The PDK used here is ASAP7 with modified .lib files: the timing, capacitance and power values were changed, while the .lef, .gds and wire RC files are unchanged. All results below are for the modified .lib, and differ from what the original PDK gives.

==> config.mk <==
export PLATFORM = asap7
export DESIGN_NAME = qspi_rom_responder
export DESIGN_NICKNAME = d
export VERILOG_FILES = /design/src/rtl/qspi_rom_responder.sv
export SDC_FILE = /design/constraint.sdc
export NUM_CORES = 1
export LEC_CHECK = 0
export BC_NLDM_LIB_FILES = /design/modified/asap7sc7p5t_AO_RVT_FF_nldm_211120.lib /design/modified/asap7sc7p5t_INVBUF_RVT_FF_nldm_220122.lib /design/modified/asap7sc7p5t_OA_RVT_FF_nldm_211120.lib /design/modified/asap7sc7p5t_SIMPLE_RVT_FF_nldm_211120.lib /design/modified/asap7sc7p5t_SEQ_RVT_FF_nldm_220123.lib
export BUFFER_PORTS_ARGS = -buffer_cell BUFx4_ASAP7_75t_R
export CAP_MARGIN = 20
export CORE_ASPECT_RATIO = 0.9
export CORE_MARGIN = 1.2
export CORE_UTILIZATION = 35
export CORNER = BC
export DETAILED_ROUTE_END_ITERATION = 12
export GPL_TIMING_DRIVEN = 0
export PLACE_DENSITY = 0.65
export SYNTH_ARGS = -nofsm -noshare
export SYNTH_HDL_FRONTEND = slang
export SYNTH_SLANG_ARGS = --single-unit
==> constraint.sdc <==
# times in ps, capacitances in fF
create_clock -name clk -period 570 [get_ports clk]
set_input_delay 85.5 -clock clk [delete_from_list [all_inputs] [get_ports clk]]
set_output_delay 85.5 -clock clk [all_outputs]
set_load 2 [all_outputs]
==> src/rtl/qspi_rom_responder.sv <==
// QSPI flash-ROM responder: decodes host commands (reset-cont, release-PD, WREN,
// WRSR, quad fast read 0xEB with continuous mode) and serves bytes from a backing ROM.
module qspi_rom_responder (
  input  logic        clk,
  input  logic        rst_n,
  input  logic        sclk,
  input  logic        cs_n,
  input  logic [3:0]  dq_in,
  output logic [3:0]  dq_out,
  output logic [3:0]  dq_oe,
  output logic [23:0] mem_addr,
  output logic        mem_rd,
  input  logic [7:0]  mem_data,
  output logic        qe,
  output logic        cont_mode
);

  typedef enum logic [2:0] {IDLE, CMD, SRWR, ADDR, MODE, DUMMY, DATA, IGNORE} state_t;
  state_t state, state_nxt;

  logic [1:0]      sclk_s, cs_s, sync_vld;
  logic [1:0][3:0] dq_s;
  logic            sclk_q, cs_q, sclk_d, rise, fall, armed;
  logic [3:0]      dq_q;
  logic [4:0]      cnt;
  logic [14:0]     sh;
  logic [23:0]     addr;
  logic [7:0]      sr1, sr2, byte_q, byte_cur, cmd_byte;
  logic            wel, rd_d, hi_nxt, ff_exit;

  assign sclk_q   = sclk_s[1];
  assign cs_q     = cs_s[1];
  assign dq_q     = dq_s[1];
  // cs_n high wins over any sclk edge seen in the same cycle
  assign rise     = sclk_q & ~sclk_d & ~cs_q;
  assign fall     = ~sclk_q & sclk_d & ~cs_q;
  assign cmd_byte = {sh[6:0], dq_q[0]};
  assign ff_exit  = cont_mode && (cnt == 5'd1) && ({addr[3:0], dq_q} == 8'hFF);
  // bypass lets a fall that lands right after the ROM returns use the fresh byte
  assign byte_cur = rd_d ? mem_data : byte_q;
  assign qe       = sr2[1];

  always_comb begin
    state_nxt = state;
    if (cs_q) state_nxt = IDLE;
    else begin
      case (state)
        IDLE:  if (armed) state_nxt = cont_mode ? ADDR : CMD;
        CMD:   if (rise && cnt == 5'd7) begin
                 case (cmd_byte)
                   8'h01:   state_nxt = wel ? SRWR : IGNORE;
                   8'hEB:   state_nxt = qe ? ADDR : IGNORE;
                   default: state_nxt = IGNORE;
                 endcase
               end
        ADDR:  if (rise) begin
                 if (ff_exit)             state_nxt = IGNORE;
                 else if (cnt == 5'd5)    state_nxt = MODE;
               end
        MODE:  if (rise && cnt == 5'd1) state_nxt = DUMMY;
        DUMMY: if (rise && cnt == 5'd3) state_nxt = DATA;
        default: ;
      endcase
    end
  end

  always_ff @(posedge clk or negedge rst_n) begin
    if (!rst_n) begin
      state     <= IDLE;
      sclk_s    <= '0;
      cs_s      <= '1;
      dq_s      <= '0;
      sync_vld  <= '0;
      sclk_d    <= 1'b0;
      armed     <= 1'b0;
      cnt       <= '0;
      sh        <= '0;
      addr      <= '0;
      sr1       <= '0;
      sr2       <= '0;
      wel       <= 1'b0;
      cont_mode <= 1'b0;
      byte_q    <= '0;
      rd_d      <= 1'b0;
      hi_nxt    <= 1'b1;
      mem_addr  <= '0;
      mem_rd    <= 1'b0;
      dq_out    <= '0;
      dq_oe     <= '0;
    end else begin
      state    <= state_nxt;
      sclk_s   <= {sclk_s[0], sclk};
      cs_s     <= {cs_s[0], cs_n};
      dq_s     <= {dq_s[0], dq_in};
      sync_vld <= {sync_vld[0], 1'b1};
      sclk_d   <= sclk_q;
      // a transaction may only start after a genuine cs_n high has been seen
      if (sync_vld[1] && cs_q) armed <= 1'b1;
      mem_rd <= 1'b0;
      rd_d   <= mem_rd;
      if (rd_d) byte_q <= mem_data;
      if (state_nxt != DATA) begin
        dq_out <= '0;
        dq_oe  <= '0;
      end
      if (cs_q) begin
        cnt    <= '0;
        hi_nxt <= 1'b1;
        if (state == SRWR) wel <= 1'b0;
      end else if (rise) begin
        if (state != IDLE && state != DATA && state != IGNORE)
          cnt <= (state_nxt != state) ? 5'd0 : (cnt == 5'd16) ? cnt : cnt + 5'd1;
        case (state)
          CMD: begin
            sh <= {sh[13:0], dq_q[0]};
            if (cnt == 5'd7) begin
              if (cmd_byte == 8'hFF) cont_mode <= 1'b0;
              if (cmd_byte == 8'h06) wel <= 1'b1;
            end
          end
          SRWR: if (cnt < 5'd16) begin
            sh <= {sh[13:0], dq_q[0]};
            // both registers commit together, only once SR2 is complete
            if (cnt == 5'd15) begin
              sr1 <= sh[14:7];
              sr2 <= cmd_byte;
            end
          end
          ADDR: begin
            addr <= {addr[19:0], dq_q};
            if (ff_exit) cont_mode <= 1'b0;
          end
          MODE: begin
            sh[3:0] <= dq_q;
            if (cnt == 5'd1) cont_mode <= (sh[1:0] == 2'b10);
          end
          DUMMY: begin
            hi_nxt <= 1'b1;
            if (cnt == 5'd0) begin
              mem_addr <= addr;
              mem_rd   <= 1'b1;
            end
          end
          DATA: if (hi_nxt) begin
            mem_addr <= mem_addr + 24'd1;
            mem_rd   <= 1'b1;
          end
          default: ;
        endcase
      end else if (fall && state == DATA) begin
        dq_out <= hi_nxt ? byte_cur[7:4] : byte_cur[3:0];
        dq_oe  <= 4'hF;
        hi_nxt <= ~hi_nxt;
      end
    end
  end

endmodule

==> asap7_excerpts/config.mk <==
# Excerpt of asap7/config.mk
# A value set with ?= is a default, which the design's own settings replace.
export DONT_USE_CELLS          = *x1p*_ASAP7* *xp*_ASAP7*
export DONT_USE_CELLS          += SDF* ICG*
export IO_PLACER_H             ?= M4
export IO_PLACER_V             ?= M5
export PLACE_DENSITY ?= 0.60
export MIN_ROUTING_LAYER       ?= M2
export MIN_CLK_ROUTING_LAYER   ?= M4
export MAX_ROUTING_LAYER       ?= M7
==> asap7_excerpts/tech.lef <==
# Excerpt of asap7/lef/asap7_tech_1x_201209.lef
LAYER M1
  TYPE ROUTING ;
  DIRECTION VERTICAL ;
  PITCH 0.036 ;
  WIDTH 0.018 ;
END M1
LAYER M2
  TYPE ROUTING ;
  DIRECTION HORIZONTAL ;
  WIDTH 0.018 ;
  PITCH 0.045 0.036 ;
END M2
LAYER M3
  TYPE ROUTING ;
  DIRECTION VERTICAL ;
  PITCH 0.036 ;
  WIDTH 0.018 ;
END M3
LAYER M4
  TYPE ROUTING ;
  DIRECTION HORIZONTAL ;
  PITCH 0.048 ;
  WIDTH 0.024 ;
END M4
LAYER M5
  TYPE ROUTING ;
  DIRECTION VERTICAL ;
  PITCH 0.048 ;
  WIDTH 0.024 ;
END M5
LAYER M6
  TYPE ROUTING ;
  DIRECTION HORIZONTAL ;
  PITCH 0.064 ;
  WIDTH 0.032 ;
END M6
LAYER M7
  TYPE ROUTING ;
  DIRECTION VERTICAL ;
  PITCH 0.064 ;
  WIDTH 0.032 ;
  TYPE ROUTING ;
  DIRECTION VERTICAL ;
END M7
# Excerpt of asap7/lef/asap7sc7p5t_28_R_1x_220121a.lef
SITE asap7sc7p5t
  CLASS CORE ;
  SIZE 0.054 BY 0.270 ;
END asap7sc7p5t
==> asap7_excerpts/setRC.tcl <==
# Excerpt of asap7/setRC.tcl
# Resistance in kohm and capacitance in fF, per um of wire. Final timing uses extracted values instead.
set_layer_rc -layer M2 -resistance 4.62311E-02 -capacitance 1.84542E-01
set_layer_rc -layer M3 -resistance 3.63251E-02 -capacitance 1.53955E-01
set_layer_rc -layer M4 -resistance 2.03083E-02 -capacitance 1.89434E-01
set_layer_rc -layer M5 -resistance 1.93005E-02 -capacitance 1.71593E-01
set_layer_rc -layer M6 -resistance 1.18619E-02 -capacitance 1.76146E-01
set_layer_rc -layer M7 -resistance 1.25311E-02 -capacitance 1.47030E-01
set_wire_rc -signal -resistance 3.23151E-02 -capacitance 1.73323E-01
set_wire_rc -clock -resistance 5.13971E-02 -capacitance 1.44549E-01
==> asap7_excerpts/modified/cells.lib <==
/* Modified .lib (not the original ASAP7 values) */
/* Excerpt of the modified library that the flow read. It holds, for a selection of cell families,
   the type with the most instances after synthesis of run 1. Some cells of the worst setup path
   after synthesis of run 1 are included. Delay tables are given for some arcs of that path, cut to
   the rows and columns near its slews and loads. Of an arc's conditions, only those that set its
   delay on the path are kept. Further tables are examples, with their first few index points only.
   All files have the units and conditions of the first. Other cells, attributes and tables are
   omitted. */
/* /design/modified/asap7sc7p5t_AO_RVT_FF_nldm_211120.lib (modified) */
library (asap7sc7p5t_AO_RVT_FF_nldm_211120) {
  delay_model : table_lookup;
  capacitive_load_unit (1,ff);
  leakage_power_unit : "1pW";
  time_unit : "1ps";
  voltage_unit : "1V";
  nom_voltage : 0.77;
  lu_table_template (delay_template_7x7_x1) {
    variable_1 : input_net_transition;
    variable_2 : total_output_net_capacitance;
  }
  power_lut_template (power_template_7x7_x1) {
    variable_1 : input_transition_time;
    variable_2 : total_output_net_capacitance;
  }
  cell (AO21x1_ASAP7_75t_R) {
    area : 0.08748;
    leakage_power () {
      value : 119.742;
    }
    pin (Y) {
      direction : output;
      function : "(A1 * A2) + (B)";
      timing () {
        related_pin : "A2";
        timing_sense : positive_unate;
        timing_type : combinational;
        cell_rise (delay_template_7x7_x1) {
          index_1 ("5, 10, 20");
          index_2 ("0.72, 1.44");
          values ( \
            "7.68211, 9.08976", \
            "8.53926, 9.94499", \
            "9.88485, 11.325" \
          );
        }
      }
      internal_power () {
        related_pin : "B";
        when : "(!A1 * !A2)";
        rise_power (power_template_7x7_x1) {
          index_1 ("5, 10");
          index_2 ("0.72, 1.44, 2.88");
          values ( \
            "0.190581, 0.199547, 0.207323", \
            "0.18143, 0.188808, 0.196856" \
          );
        }
      }
    }
    pin (A1) {
      direction : input;
      capacitance : 0.651008;
    }
    pin (A2) {
      direction : input;
      capacitance : 0.665882;
    }
    pin (B) {
      direction : input;
      capacitance : 0.666186;
    }
  }
}
/* /design/modified/asap7sc7p5t_INVBUF_RVT_FF_nldm_220122.lib (modified) */
library (asap7sc7p5t_INVBUF_RVT_FF_nldm_211120) {
  lu_table_template (delay_template_7x7_x1) {
    variable_1 : input_net_transition;
    variable_2 : total_output_net_capacitance;
  }
  cell (BUFx2_ASAP7_75t_R) {
    area : 0.0729;
    leakage_power () {
      value : 180.046;
    }
    pin (Y) {
      direction : output;
      function : "A";
      timing () {
        related_pin : "A";
        timing_sense : positive_unate;
        timing_type : combinational;
        cell_rise (delay_template_7x7_x1) {
          index_1 ("5, 10");
          index_2 ("1.44, 2.88");
          values ( \
            "10.908, 12.8739", \
            "12.2188, 14.1796" \
          );
        }
      }
    }
    pin (A) {
      direction : input;
      capacitance : 0.600124;
    }
  }
  cell (INVx1_ASAP7_75t_R) {
    area : 0.04374;
    leakage_power () {
      value : 80.8882;
    }
    pin (Y) {
      direction : output;
      function : "!A";
      timing () {
        related_pin : "A";
        timing_sense : negative_unate;
        timing_type : combinational;
        cell_rise (delay_template_7x7_x1) {
          index_1 ("5, 10");
          index_2 ("0.72, 1.44, 2.88");
          values ( \
            "5.45694, 7.53187, 11.5949", \
            "7.00985, 9.29875, 13.3435" \
          );
        }
      }
    }
    pin (A) {
      direction : input;
      capacitance : 0.738413;
    }
  }
}
/* /design/modified/asap7sc7p5t_OA_RVT_FF_nldm_211120.lib (modified) */
library (asap7sc7p5t_OA_RVT_FF_nldm_211120) {
  lu_table_template (delay_template_7x7_x1) {
    variable_1 : input_net_transition;
    variable_2 : total_output_net_capacitance;
  }
  power_lut_template (power_template_7x7_x1) {
    variable_1 : input_transition_time;
    variable_2 : total_output_net_capacitance;
  }
  cell (OA21x2_ASAP7_75t_R) {
    area : 0.10206;
    leakage_power () {
      value : 168.118;
    }
    pin (Y) {
      direction : output;
      function : "(A1 * B) + (A2 * B)";
      internal_power () {
        related_pin : "B";
        when : "(!A1 * A2)";
        rise_power (power_template_7x7_x1) {
          index_1 ("5, 10");
          index_2 ("1.44, 2.88, 5.76");
          values ( \
            "0.263109, 0.275285, 0.288853", \
            "0.255959, 0.267328, 0.281617" \
          );
        }
      }
    }
    pin (A1) {
      direction : input;
      capacitance : 0.760579;
    }
    pin (A2) {
      direction : input;
      capacitance : 0.797643;
    }
    pin (B) {
      direction : input;
      capacitance : 0.782675;
    }
  }
  cell (OAI21x1_ASAP7_75t_R) {
    area : 0.11664;
    pin (Y) {
      direction : output;
      function : "(!A1 * !A2) + (!B)";
      timing () {
        related_pin : "B";
        timing_sense : negative_unate;
        timing_type : combinational;
        when : "(!A1 * A2)";
        cell_rise (delay_template_7x7_x1) {
          index_1 ("10, 20");
          index_2 ("0.72, 1.44");
          values ( \
            "5.30873, 6.5113", \
            "6.90847, 8.54417" \
          );
        }
      }
    }
    pin (A1) {
      direction : input;
      capacitance : 1.52423;
    }
    pin (A2) {
      direction : input;
      capacitance : 1.32707;
    }
    pin (B) {
      direction : input;
      capacitance : 1.69603;
    }
  }
}
/* /design/modified/asap7sc7p5t_SIMPLE_RVT_FF_nldm_211120.lib (modified) */
library (asap7sc7p5t_SIMPLE_RVT_FF_nldm_250407) {
  lu_table_template (delay_template_7x7) {
    variable_1 : input_net_transition;
    variable_2 : total_output_net_capacitance;
  }
  cell (AND2x2_ASAP7_75t_R) {
    area : 0.08748;
    cell_leakage_power : 123.376;
    leakage_power () {
      value : 123.376;
    }
    pin (Y) {
      direction : output;
      function : "(A * B)";
      timing () {
        related_pin : "A";
        timing_sense : positive_unate;
        timing_type : combinational;
        cell_rise (delay_template_7x7) {
          index_1 ("5, 10");
          index_2 ("1.44, 2.88, 5.76");
          values ( \
            "8.50268, 9.9586, 12.4701", \
            "9.07021, 10.5247, 13.0329" \
          );
        }
      }
    }
    pin (A) {
      direction : input;
      capacitance : 0.508974;
    }
    pin (B) {
      direction : input;
      capacitance : 0.51931;
    }
  }
  cell (NAND2x1_ASAP7_75t_R) {
    area : 0.08748;
    cell_leakage_power : 149.697;
    leakage_power () {
      value : 149.697;
    }
    pin (Y) {
      direction : output;
      function : "(!A) + (!B)";
      timing () {
        related_pin : "A";
        timing_sense : negative_unate;
        timing_type : combinational;
        cell_rise (delay_template_7x7) {
          index_1 ("5, 10");
          index_2 ("0.72, 1.44, 2.88");
          values ( \
            "5.89375, 7.41547, 10.3735", \
            "7.13942, 8.67023, 11.6484" \
          );
        }
      }
    }
    pin (A) {
      direction : input;
      capacitance : 1.06819;
    }
    pin (B) {
      direction : input;
      capacitance : 1.06974;
    }
  }
  cell (NOR2x1_ASAP7_75t_R) {
    area : 0.08748;
    cell_leakage_power : 100.462;
    leakage_power () {
      value : 100.462;
    }
    pin (Y) {
      direction : output;
      function : "(!A * !B)";
      timing () {
        related_pin : "A";
        timing_sense : negative_unate;
        timing_type : combinational;
        cell_rise (delay_template_7x7) {
          index_1 ("5, 10");
          index_2 ("0.72, 1.44");
          values ( \
            "6.58985, 8.42458", \
            "7.77353, 9.66682" \
          );
        }
      }
    }
    pin (A) {
      direction : input;
      capacitance : 0.947813;
    }
    pin (B) {
      direction : input;
      capacitance : 0.960645;
    }
  }
  cell (OR3x1_ASAP7_75t_R) {
    area : 0.08748;
    cell_leakage_power : 195.122;
    leakage_power () {
      value : 195.122;
    }
    pin (Y) {
      direction : output;
      function : "(A) + (B) + (C)";
    }
    pin (A) {
      direction : input;
      capacitance : 0.705991;
    }
    pin (B) {
      direction : input;
      capacitance : 0.662242;
    }
    pin (C) {
      direction : input;
      capacitance : 0.697969;
    }
  }
  cell (OR4x2_ASAP7_75t_R) {
    area : 0.11664;
    pin (Y) {
      direction : output;
      function : "(A) + (B) + (C) + (D)";
      timing () {
        related_pin : "C";
        timing_sense : positive_unate;
        timing_type : combinational;
        cell_fall (delay_template_7x7) {
          index_1 ("20, 40, 80");
          index_2 ("1.44, 2.88, 5.76");
          values ( \
            "27.0176, 29.6374, 33.8334", \
            "29.7193, 32.3442, 36.547", \
            "33.9925, 36.7128, 41.0614" \
          );
        }
      }
      timing () {
        related_pin : "D";
        timing_sense : positive_unate;
        timing_type : combinational;
        cell_fall (delay_template_7x7) {
          index_1 ("5, 10, 20");
          index_2 ("1.44, 2.88, 5.76");
          values ( \
            "25.2834, 27.9064, 32.1021", \
            "25.9292, 28.5514, 32.7435", \
            "27.1024, 29.7233, 33.9184" \
          );
        }
      }
    }
    pin (A) {
      direction : input;
      capacitance : 0.709509;
    }
    pin (B) {
      direction : input;
      capacitance : 0.663088;
    }
    pin (C) {
      direction : input;
      capacitance : 0.660618;
    }
    pin (D) {
      direction : input;
      capacitance : 0.680092;
    }
  }
  cell (OR5x2_ASAP7_75t_R) {
    area : 0.13122;
    pin (Y) {
      direction : output;
      function : "(A) + (B) + (C) + (D) + (E)";
      timing () {
        related_pin : "D";
        timing_sense : positive_unate;
        timing_type : combinational;
        cell_fall (delay_template_7x7) {
          index_1 ("10, 20");
          index_2 ("2.88, 5.76");
          values ( \
            "34.2418, 38.8185", \
            "35.5565, 40.1368" \
          );
        }
      }
    }
    pin (A) {
      direction : input;
      capacitance : 0.612644;
    }
    pin (B) {
      direction : input;
      capacitance : 0.564346;
    }
    pin (C) {
      direction : input;
      capacitance : 0.562198;
    }
    pin (D) {
      direction : input;
      capacitance : 0.562064;
    }
    pin (E) {
      direction : input;
      capacitance : 0.607395;
    }
  }
  cell (TIEHIx1_ASAP7_75t_R) {
    area : 0.04374;
    cell_leakage_power : 1.38375;
    leakage_power () {
      value : 1.38375;
    }
    pin (H) {
      direction : output;
      function : "1";
    }
  }
}
/* /design/modified/asap7sc7p5t_SEQ_RVT_FF_nldm_220123.lib (modified) */
library (asap7sc7p5t_SEQ_RVT_FF_nldm_220123) {
  lu_table_template (delay_template_7x7) {
    variable_1 : input_net_transition;
    variable_2 : total_output_net_capacitance;
  }
  power_lut_template (passive_power_template_7x1) {
    variable_1 : input_transition_time;
  }
  cell (DFFASRHQNx1_ASAP7_75t_R) {
    area : 0.37908;
    leakage_power () {
      value : 270.753;
    }
    pin (QN) {
      direction : output;
      function : "IQN";
      timing () {
        related_pin : "CLK";
        timing_sense : non_unate;
        timing_type : rising_edge;
        cell_fall (delay_template_7x7) {
          index_1 ("5, 10");
          index_2 ("2.88, 5.76");
          values ( \
            "28.9891, 34.9617", \
            "29.9426, 35.9134" \
          );
        }
      }
    }
    pin (CLK) {
      direction : input;
      capacitance : 0.613845;
      internal_power () {
        when : "(!D * !RESETN * !SETN * !QN)";
        rise_power (passive_power_template_7x1) {
          index_1 ("5, 10");
          values ( \
            "0.324465, 0.31977" \
          );
        }
      }
    }
    pin (D) {
      direction : input;
      capacitance : 0.760583;
    }
    pin (RESETN) {
      direction : input;
      capacitance : 0.979549;
    }
    pin (SETN) {
      direction : input;
      capacitance : 1.42064;
    }
    ff (IQN,IQNN) {
      clear : "!SETN";
      clocked_on : "CLK";
      next_state : "!D";
      preset : "!RESETN";
    }
  }
}
The following results are with the modified .lib, not the original.
# --- Use of the excerpt's cells after synthesis of run 1 ---
synth_cell_usage:
  columns: ["cell", "n", "area_um2"]
  rows:
  - ["DFFASRHQNx1", 101, 38.287]
  - ["INVx1", 72, 3.149]
  - ["OA21x2", 47, 4.797]
  - ["AO21x1", 38, 3.324]
  - ["NAND2x1", 30, 2.624]
  - ["AND2x2", 28, 2.449]
  - ["BUFx2", 28, 2.041]
  - ["OR3x1", 21, 1.837]
  - ["NOR2x1", 16, 1.400]
  - ["OAI21x1", 15, 1.750]
  - ["OR4x2", 4, 0.467]
  - ["OR5x2", 1, 0.131]
  - ["TIEHIx1", 1, 0.044]
  - ["other types (20)", 131, 15.557]
  - ["all cells", 533, 77.857]

# --- Slew, load and delay along the worst setup path after synthesis of run 1 ---
# No wires, ideal clock.
synth_path_start:
  path_type: "reg2reg"
  launch_clk_at_ps: 0.0
synth_path_arcs:
  columns: ["cell", "arc", "edges", "in_slew_ps", "fanout", "load_cap_fF", "cell_delay_ps", "out_arrival_ps"]
  rows:
  - ["DFFASRHQNx1", "CLK to QN", "rise to fall", 0.0, 7, 4.80, 32.0, 32.0]
  - ["OR5x1", "D to Y", "fall to fall", 22.3, 5, 3.39, 35.0, 67.0]
  - ["OR4x2", "C to Y", "fall to fall", 20.0, 4, 2.70, 29.3, 96.3]
  - ["OR5x2", "D to Y", "fall to fall", 12.4, 7, 4.89, 37.7, 134.1]
  - ["OR4x2", "D to Y", "fall to fall", 18.7, 4, 2.91, 29.6, 163.7]
  - ["OR4x2", "D to Y", "fall to fall", 12.8, 1, 1.70, 26.7, 190.4]
  - ["OAI21x1", "B to Y", "fall to rise", 10.1, 1, 0.67, 5.2, 195.7]
  - ["AO21x1", "A2 to Y", "rise to rise", 11.5, 1, 0.76, 8.8, 204.5]
synth_path_end:
  arrival_ps: 204.5
  t_required_ps: 561.0
  setup_slack_ps: 356.5

The following results are with the modified .lib, not the original.
==> out/summary.txt, run 1 <==
Status -> finished, final reports clean
DR pass1 iterations -> 4
CTS tree -> done
Fin crit period -> 228.6 ps
Reg2reg path depth -> 7
CTS Buffer Depth -> 2
I/O Buffers -> 50
H-tree Lvls -> 3
Final Hold Fails -> 0
Proportion of layout cells with a drive suffix above 1 -> 28.43%
Pre-CTS setup slack -> 345.1 ps
Hold path cells -> 1
Post-Syn Area -> 77.86 µm²
Die Wd -> 18.12 µm
Worst path bufs/invs -> 0
Synth Instances -> 533
Final setup vio count -> 0
Num CTS Buffers -> 9
Initial core utilization -> 36.11%
Final Skew -> 4.660 ps
Vias in the first global route -> 5169
Antenna Nets Post-Route -> 0
CTS root buf -> BUFx4
Yosys Warn Count -> 1
Core Area -> 215.6 µm²
IR drop worst, VDD -> 0.001232 V
Endpoint arrival time on the critical path -> 264 ps
GPL Wtd Cong -> 0.5600
Global-route wire length before repair -> 2.701 mm
CP Max Fanout -> 7
Final net count -> 711
RR Startpoint -> mem_addr[0]
Max incr delay on CP -> 39 ps
Vias/cell -> 7.152
TNS Setup -> 0 ps
Crit-path slowest cell -> OR5x2
Crit end category -> register
Required @ worst endpoint -> 606 ps
Critical path cell sequence -> OR5x1 > OR4x2 > OR5x2 > OR4x2 > OR4x2 > OAI21x1 > AO21x1
Crit path max-delay family -> simple AND/OR/NAND/NOR gates
Final wirelength -> 1.680 mm
Residual DRC count -> 0
Crit path launch type -> register
Synth area leaders -> DFFASRHQNx1, OA21x2, AO21x1
RSZ-0062 raised after global routing -> false
Power Density -> 4560 mW/mm²
Post-synth top area share -> 49.18%
Hold EP -> dq_q[3]
FP Rows -> 51
Seq/Total Area, Yosys -> 49.18%
Clock sinks -> 101
Clock slew at reported path FFs -> 23 ps
Post-synthesis register bit count -> 101
Worst R2R Setup Slack -> 341 ps
Worst-Margin Slew -> 234.2 ps
P_leak -> 81.35 nW
Grt ovf -> 0
HPWL after DPL -> 1.235 mm
Rel. slew slack -> 26.81%
Io pins -> 51
Final worst setup slack -> 341.4 ps
Syn avg cell area -> 0.1461 µm²
CP Class -> reg -> reg
Layout area overhead -> 18.09%
Crit path top cell by count -> OR4x2
Fmax -> 4374 MHz
Worst skew pair latency -> 45 ps
Post-CTS setup buffers -> 0
Largest net degree at the start of global routing -> 102
HP Start -> dq_s[3]
Wire length per cell -> 2.095 µm
DIE AREA -> 299.9 µm²
R2r endpoint -> mem_addr[23]
Diodes inserted -> 0
Final Max Tran Viols -> 0
Die Height -> 16.55 µm
Via count -> 5736
# resized after CTS -> 0
Synth unique cells -> 33
GRT Overall Usage -> 6.851%
Post-CTS Hold Fix Bufs -> 0
Tcrit/Tclk final -> 40.11%
DR iter-0 viols -> 184
# Max-Cap Violations -> 0
Class of the worst hold path -> reg -> reg
Cell taking the most area after synthesis -> DFFASRHQNx1
worst register-to-register path, stage delays in order (launching register included):
cell,delay [ps]
DFFASRHQNx1,38
OR5x1,38
OR4x2,31
OR5x2,40
OR4x2,31
OR4x2,27
OAI21x1,6
AO21x1,9
layout make-up:
class	count	area, µm²
inverter	72	3.149
clock inverter	5	0.4374
tie	102	4.461
fill	1054	123.7
buffer	29	2.245
timing repair buffer	50	5.103
clock buffer	11	1.152
tap	102	2.974
sequential	101	38.29
multi-input combinational	330	34.13
per-layer routing:
| layer | vias to the layer above | wire length, µm | track usage, % | part of all wire, % |
|---|---|---|---|---|
| M7 | - | 0 | 0 | 0 |
| M6 | 2 | 0 | 0 | 0 |
| M5 | 4 | 40 | 2.067 | 2.4 |
| M4 | 51 | 150 | 1.463 | 8.9 |
| M3 | 371 | 803 | 12.97 | 48 |
| M2 | 3230 | 684 | 17.11 | 41 |
| M1 | 2078 | - | - | - |
cell usage in the layout (no fill, tap or decap), types with 6 or more instances in the layout:
cell type	instances
AND2x2	28
OA21x2	47
OR4x1	9
TIEHIx1	102
OR5x1	8
BUFx4	59
AND4x1	11
AO32x1	15
NAND2x1	30
NOR2x1	16
DFFASRHQNx1	101
AOI21x1	25
OR3x1	21
OAI21x1	15
OR2x2	11
INVx1	72
OR3x4	6
AO22x1	8
AO21x1	38
AND3x1	13
BUFx2	28
sequential cells by signal, indices dropped and copies added (netlist names):
signal and cells:
armed 1, sync_vld 2, addr 24, dq_out 4
byte_q 8, cs_s 2, cont_mode 1, sr2 1
sclk_d 1, mem_addr 24, sh 7, mem_rd 1
dq_oe 4, state 3, cnt 5, hi_nxt 1
sclk_s 2, wel 1, dq_q 4, dq_s 4
rd_d 1
cell families (layout without fill, tap and decap cells):
group,after synthesis,after routing,synth area share (%)
compound gates,166,166,23.91
buf+inv,101,167,6.929
flops,101,101,49.18
simple gates,164,164,19.93
other cells,1,102,0.05618
cells in the mapped netlist:
cell,instances
OA33x2,1
NAND2x1,30
NOR2x1,16
OR3x4,6
OR5x2,1
AO32x1,15
AO221x1,1
OA21x2,47
OA31x2,2
AND5x1,5
TIEHIx1,1
AO31x2,2
INVx1,72
OAI22x1,3
AOI21x1,25
BUFx2,28
OR3x1,21
AND3x1,13
NAND3x1,1
BUFx10,1
AO21x1,38
AO22x1,8
AOI22x1,2
AND2x2,28
OR5x1,8
DFFASRHQNx1,101
OA211x2,2
OR2x2,11
OAI21x1,15
AND4x1,11
OR4x1,9
OR4x2,4
AOI211x1,5
metrics by stage:
stage               hold WS [ps]  total power [mW]  util (%)  cell area, µm²  std cells
floorplan                  21.21            0.2255         -           82.27        634
global placement           21.35            0.2408     41.90           90.35        786
detailed placement         21.43            0.2416     41.90           90.35        786
CTS                        21.40            0.4215     42.64           91.94        802
global route               22.11            0.4325     42.64           91.94        802
finish                     21.01            0.4193     42.64           91.94        802
where the power goes:
part | switching, mW | total (mW) | internal [mW] | leakage (nW)
registers | 0.00808 | 0.176 | 0.167 | 14.9
clock network | 0.108 | 0.182 | 0.0749 | 2.59
logic | 0.0347 | 0.0612 | 0.0265 | 63.8
total | 0.150 | 0.419 | 0.269 | 81.3
worst max path at each step:
stage           startpoint  cells after the start  slack (ps)            to
2_1_floorplan  mem_addr[0]                      7         357  mem_addr[23]
3_3_place_gp   mem_addr[0]                      7         347  mem_addr[23]
3_5_place_dp   mem_addr[0]                      7         345  mem_addr[23]
4_1_cts        mem_addr[0]                      7         342  mem_addr[23]
5_1_grt        mem_addr[0]                      7         338  mem_addr[23]
6_report       mem_addr[0]                      7         341  mem_addr[23]
Power figures use the tool's default switching activity.
==> inputs of run 2 (changes only) <==
- PLACE_DENSITY: 0.65 -> 0.66
- clock period: 570 -> 190 ps (I/O delays scaled with it)
The following results are with the modified .lib, not the original.
==> out/summary.txt, run 2 (synthesized netlist as in run 1, its figures left out) <==
Violated checks -> setup timing
Vias in the first global route -> 5296 (+2.5%)
CP Class -> reg -> reg
GPL Wtd Cong -> 0.5505 (-1.7%)
Clock slew at reported path FFs -> 21 ps (-3 ps)
Crit path max-delay family -> simple AND/OR/NAND/NOR gates
CTS tree -> done
Class of the worst hold path -> in -> reg
IR drop worst, VDD -> 0.006316 V (+410%)
Logic pwr share -> 14.3% (-0.3 points)
Final Hold Fails -> 0 (unchanged)
Crit end category -> register
CP Max Fanout -> 5 (-2)
Post-placement cell area -> 90.35 µm² (unchanged)
Crit path launch type -> register
H-tree Lvls -> 3 (unchanged)
Clock sinks -> 101 (unchanged)
Internal -> 899.8 µW (+230%)
Most frequent cells in the layout -> TIEHIx1, DFFASRHQNx1, INVx1
Core Area -> 215.6 µm² (unchanged)
Commonest non-fill, non-tap cell in the layout -> TIEHIx1
Die Height -> 16.55 µm (unchanged)
Fill cell count -> 1095 (+3.9%)
Initial core utilization -> 36.11% (unchanged)
Final Max Tran Viols -> 0 (unchanged)
CTS Buffer Depth -> 2 (unchanged)
Biggest regs -> addr: 24 flops, mem_addr: 24 flops, byte_q: 8 flops
Residual DRC count -> 0 (unchanged)
Worst R2R Setup Slack -> -6 ps (-348 ps)
Max incr delay on CP -> 31 ps (-9 ps)
Worst path bufs/invs -> 1 (+1)
Die Wd -> 18.12 µm (unchanged)
Io pins -> 51 (unchanged)
Diodes inserted -> 0 (unchanged)
Tcrit/Tclk final -> 103.2% (+63 points)
Final worst setup slack -> -6.174 ps (-347.6 ps)
Fmax -> 5098 MHz (+17%)
FP Rows -> 51 (unchanged)
Crit-path slowest cell -> OR5x1
RSZ-0062 raised after global routing -> true
Switching power -> 436.3 µW (+190%)
Worst-Margin Slew -> 281.0 ps (+46.83 ps)
Required @ worst endpoint -> 225 ps (-380 ps)
Final setup vio count -> 6 (+6)
Clock share of power -> 46.2% (+2.7 points)
GRT Overall Usage -> 6.873% (+0.022 points)
P_leak -> 87.56 nW (+7.6%)
Final wirelength -> 1.701 mm (+1.3%)
Net Sw Frac -> 32.65% (-3.2 points)
Num CTS Buffers -> 9 (unchanged)
DIE AREA -> 299.9 µm² (unchanged)
HPWL after DPL -> 1.220 mm (-1.2%)
Status -> finished with violations
Layout area overhead -> 21.05%
Proportion of layout cells with a drive suffix above 1 -> 31.07% (+2.6 points)
Largest net degree at the start of global routing -> 102 (unchanged)
Endpoint arrival time on the critical path -> 231 ps (-33 ps)
Overall power -> 1.336 mW (+220%)
Fin crit period -> 196.2 ps (-32.44 ps)
Final net count -> 732 (+3.0%)
Hold WS -> 5.594 ps (-15.42 ps)
Final Skew -> 4.172 ps (-0.4871 ps)
Global-route wire length before repair -> 2.701 mm (unchanged)
I/O Buffers -> 50 (unchanged)
CTS root buf -> BUFx4
# Max-Cap Violations -> 0 (unchanged)
Rel. slew slack -> 12.17% (-15 points)
Flop pwr share -> 39.4% (-2.5 points)
Crit path top cell by count -> OR5x1
DR iter-0 viols -> 175 (-4.9%)
Via count -> 5821 (+1.5%)
Grt ovf -> 0 (unchanged)
Wire length per cell -> 2.067 µm (-1.3%)
DR pass1 iterations -> 4 (unchanged)
Worst skew pair latency -> 44 ps (about the same)
Vias/cell -> 7.073 (-1.1%)
Power Density -> 14180 mW/mm² (+210%)
Antenna Nets Post-Route -> 0 (unchanged)
Fin area -> 94.25 µm² (+2.5%)
Critical path cell sequence -> OR5x1 > OR4x2 > OR5x2 > BUFx6f > OR2x6 > OR5x1 > OAI21x1 > AO22x1
-- run 2: area by class of cell --
cell class | instances | area [µm²] | share of cell area (%)
plain buffers | 29 | 2.260 | 2.398
clock buffers | 14 | 1.691 | 1.795
clock inverters | 2 | 0.1604 | 0.1702
inverters | 72 | 3.193 | 3.388
multi-input cells | 330 | 34.28 | 36.37
flip-flops and latches | 101 | 38.29 | 40.63
well taps | 102 | 2.974 | 3.156
tie cells | 102 | 4.461 | 4.734
repair buffers | 71 | 6.940 | 7.364
-- run 2: metal layers --
| layer | vias up | routed length, µm | global-route usage, % |
|---|---|---|---|
| M1 | 2120 | - | - |
| M2 | 3245 | 670 | 17.02 |
| M3 | 402 | 815 | 13.14 |
| M4 | 52 | 171 | 1.516 |
| M5 | 2 | 43 | 2.014 |
| M6 | 0 | 0 | 0 |
| M7 | - | 0 | 0 |
-- run 2: final timing paths --
| kind | start | end | depth (start not counted) |
|---|---|---|---|
| min | mem_data[3] | byte_q[3] | 2 |
| min reg2reg | dq_s[3] | dq_q[3] | 1 |
| max | mem_addr[3] | mem_addr[19] | 8 |
| min in group asynchronous | rst_n | addr[19] | 1 |
| max reg2reg | mem_addr[3] | mem_addr[19] | 8 |
| max in group asynchronous | rst_n | cs_s[1] | 1 |
-- run 2: stage by stage --
step / utilization, % / std cells / TNS (ps) / worst slack, ps
floorplan: - / 634 / -33.61 / -13.17
global placement: 41.90 / 786 / -250.8 / -22.98
detailed placement: 41.90 / 786 / -255.4 / -23.81
CTS: 43.63 / 822 / -42.03 / -9.527
global route: 43.71 / 823 / -55.38 / -10.92
finish: 43.71 / 823 / -29.97 / -6.174
-- run 2: repair_timing --
action	CTS	global route
endpoints found under the hold margin	6	0
pin swaps	6	2
cloned	0	0
resized for setup	7	2
setup buffers	8	1
hold buffers	12	0
setup endpoints to repair	20	15
-- run 2: power by group through the flow --
stage | Sequential (mW) | Combinational [mW] | Clock (mW)
floorplan | 0.538 | 0.138 | 0
global placement | 0.542 | 0.181 | 0
detailed placement | 0.542 | 0.182 | 0
CTS | 0.527 | 0.190 | 0.626
global route | 0.528 | 0.200 | 0.649
finish | 0.527 | 0.192 | 0.618
==> inputs of run 3 (changes only) <==
- CORE_MARGIN: 1.2 -> 1
- PLACE_DENSITY: 0.66 -> 0.64
- clock period: 190 -> 170 ps (I/O delays scaled with it)
The following results are with the modified .lib, not the original.
==> out/summary.txt, run 3 (synthesized netlist as in run 1, its figures left out) <==
Status -> finished with violations
Violated checks -> setup timing
CTS Buffer Depth -> 2 (unchanged)
# Max-Cap Violations -> 0 (unchanged)
Initial core utilization -> 35.41% (-0.69 points)
Reg2reg path depth -> 7 (-1)
Commonest non-fill, non-tap cell in the layout -> TIEHIx1
Global-route wire length before repair -> 2.739 mm (+1.4%)
Wire length per cell -> 2.053 µm (-0.65%)
Fin area -> 97.16 µm² (+3.1%)
Rel. slew slack -> 14.91% (+2.7 points)
Residual DRC count -> 0 (unchanged)
TNS Setup -> -188.0 ps (-158.0 ps)
Final net count -> 752 (+2.7%)
Crit path launch type -> register
Power Density -> 17310 mW/mm² (+22%)
RR Startpoint -> mem_addr[1]
DR iter-0 viols -> 82 (-53%)
Num CTS Buffers -> 9 (unchanged)
CTS tree -> done
Clock sinks -> 101 (unchanged)
Hold WS -> 2.037 ps (-3.557 ps)
Net Sw Frac -> 29.16% (-3.5 points)
GRT Overall Usage -> 7.335% (+0.46 points)
Via count -> 5962 (+2.4%)
GPL Wtd Cong -> 0.5475 (-0.54%)
Fmax -> 5129 MHz (+0.61%)
Final Util -> 44.19% (+0.49 points)
DR pass1 iterations -> 3 (-1)
Vias in the first global route -> 5389 (+1.8%)
Worst skew pair latency -> 44 ps (about the same)
FP Rows -> 52 (+2.0%)
R2r endpoint -> mem_addr[23]
CP Class -> reg -> reg
Logic pwr share -> 13.3% (-1.0 points)
Required @ worst endpoint -> 205 ps (-21 ps)
Fin crit period -> 195.0 ps (-1.190 ps)
I/O Buffers -> 50 (unchanged)
CTS root buf -> BUFx4
Final Hold Fails -> 0 (unchanged)
Die Wd -> 17.72 µm (-2.2%)
Post-placement cell area -> 90.51 µm² (+0.18%)
Final Non-Filler Cells -> 844 (+2.6%)
Io pins -> 51 (unchanged)
Fill cell count -> 1103 (+0.73%)
Final Max Tran Viols -> 0 (unchanged)
Switching power -> 490.5 µW (+12%)
Pre-CTS setup slack -> -44.24 ps (-20.43 ps)
Final worst setup slack -> -24.98 ps (-18.81 ps)
Die Height -> 16.15 µm (-2.4%)
Final Skew -> 3.935 ps (-0.2379 ps)
Core Area -> 219.9 µm² (+2.0%)
Grt ovf -> 0 (unchanged)
Diodes inserted -> 0 (unchanged)
Most frequent cells in the layout -> TIEHIx1, DFFASRHQNx1, INVx1
Antenna Nets Post-Route -> 0 (unchanged)
Proportion of layout cells with a drive suffix above 1 -> 34.59% (+3.5 points)
Flop pwr share -> 35.2% (-4.2 points)
Class of the worst hold path -> in -> reg
IR drop worst, VDD -> 0.004557 V (-28%)
Internal -> 1.191 mW (+32%)
DIE AREA -> 286.2 µm² (-4.6%)
RSZ-0062 raised after global routing -> true
Final wirelength -> 1.733 mm (+1.9%)
Overall power -> 1.682 mW (+26%)
Final setup vio count -> 11 (+5)
CP Max Fanout -> 4 (-1)
Critical Path End -> mem_addr[23]
Layout area overhead -> 24.79%
Endpoint arrival time on the critical path -> 230 ps (-2 ps)
Largest net degree at the start of global routing -> 102 (unchanged)
Vias/cell -> 7.064 (-0.13%)
Crit end category -> register
Clock slew at reported path FFs -> 21 ps (about the same)
Crit. Startpoint -> mem_addr[1]
P_leak -> 95.76 nW (+9.4%)
Clock share of power -> 51.4% (+5.2 points)
Worst R2R Setup Slack -> -25 ps (-19 ps)
Placed Cells -> 788 (+0.25%)
HPWL after DPL -> 1.223 mm (+0.17%)
Tcrit/Tclk final -> 114.7% (+11 points)
Worst-Margin Slew -> 272.3 ps (-8.755 ps)
Biggest regs -> addr: 24 flops, mem_addr: 24 flops, byte_q: 8 flops
H-tree Lvls -> 3 (unchanged)
## run 3: worst min path at each step
stage	from	endpoint	slack [ps]	cells after the start
final	mem_data[1]	byte_q[1]	2	2
after global routing	mem_data[1]	byte_q[1]	0.2	2
after CTS	mem_data[1]	byte_q[1]	1	2
after detailed placement	dq_s[3]	dq_q[3]	21	1
after global placement	dq_s[3]	dq_q[3]	21	1
after floorplan	rst_n	cs_s[0]	10	0
## run 3: per-layer routing
layer	track usage [%]	wire length [µm]	share of wire, %	up-vias
M1	-	-	-	2159
M2	17.78	677	39	3326
M3	14.38	854	49	424
M4	1.671	156	9.0	53
M5	2.052	44	2.5	0
M6	0	0	0	0
M7	0	0	0	-
## run 3: what timing repair did
item | CTS | global route
hold buffers | 12 | 0
setup buffers | 26 | 8
hold endpoints to repair | 6 | 0
resized for setup | 22 | 11
pin swaps | 18 | 15
endpoints found under the setup margin | 40 | 46
## run 3: critical path, stage by stage (launching register included)
cell,delay [ps]
DFFASRHQNx1,28
OR5x1,30
OR4x2,27
OR5x2,31
OR4x2,29
OR4x2,24
OAI21x1,6
AO21x1,9
## run 3: power by group through the flow
stage          Sequential (mW)  Clock (mW)  Combinational, mW
3_5_place_dp             0.606           0              0.204
6_report                 0.593       0.865              0.224
3_3_place_gp             0.605           0              0.202
5_1_grt                  0.594       0.897              0.234
4_1_cts                  0.591       0.874              0.219
2_1_floorplan            0.602           0              0.155
## run 3: area by class of cell
type                            count  area, µm²  share of cell area, %
Sequential cell                   101      38.29                  39.41
Multi-Input combinational cell    330      34.44                  35.44
Timing Repair Buffer               95      9.040                  9.304
Tie cell                          102      4.461                  4.592
Inverter                           72      3.368                  3.466
Tap cell                          104      3.033                  3.121
Clock buffer                       15      2.420                  2.491
Buffer                             25      2.114                  2.176
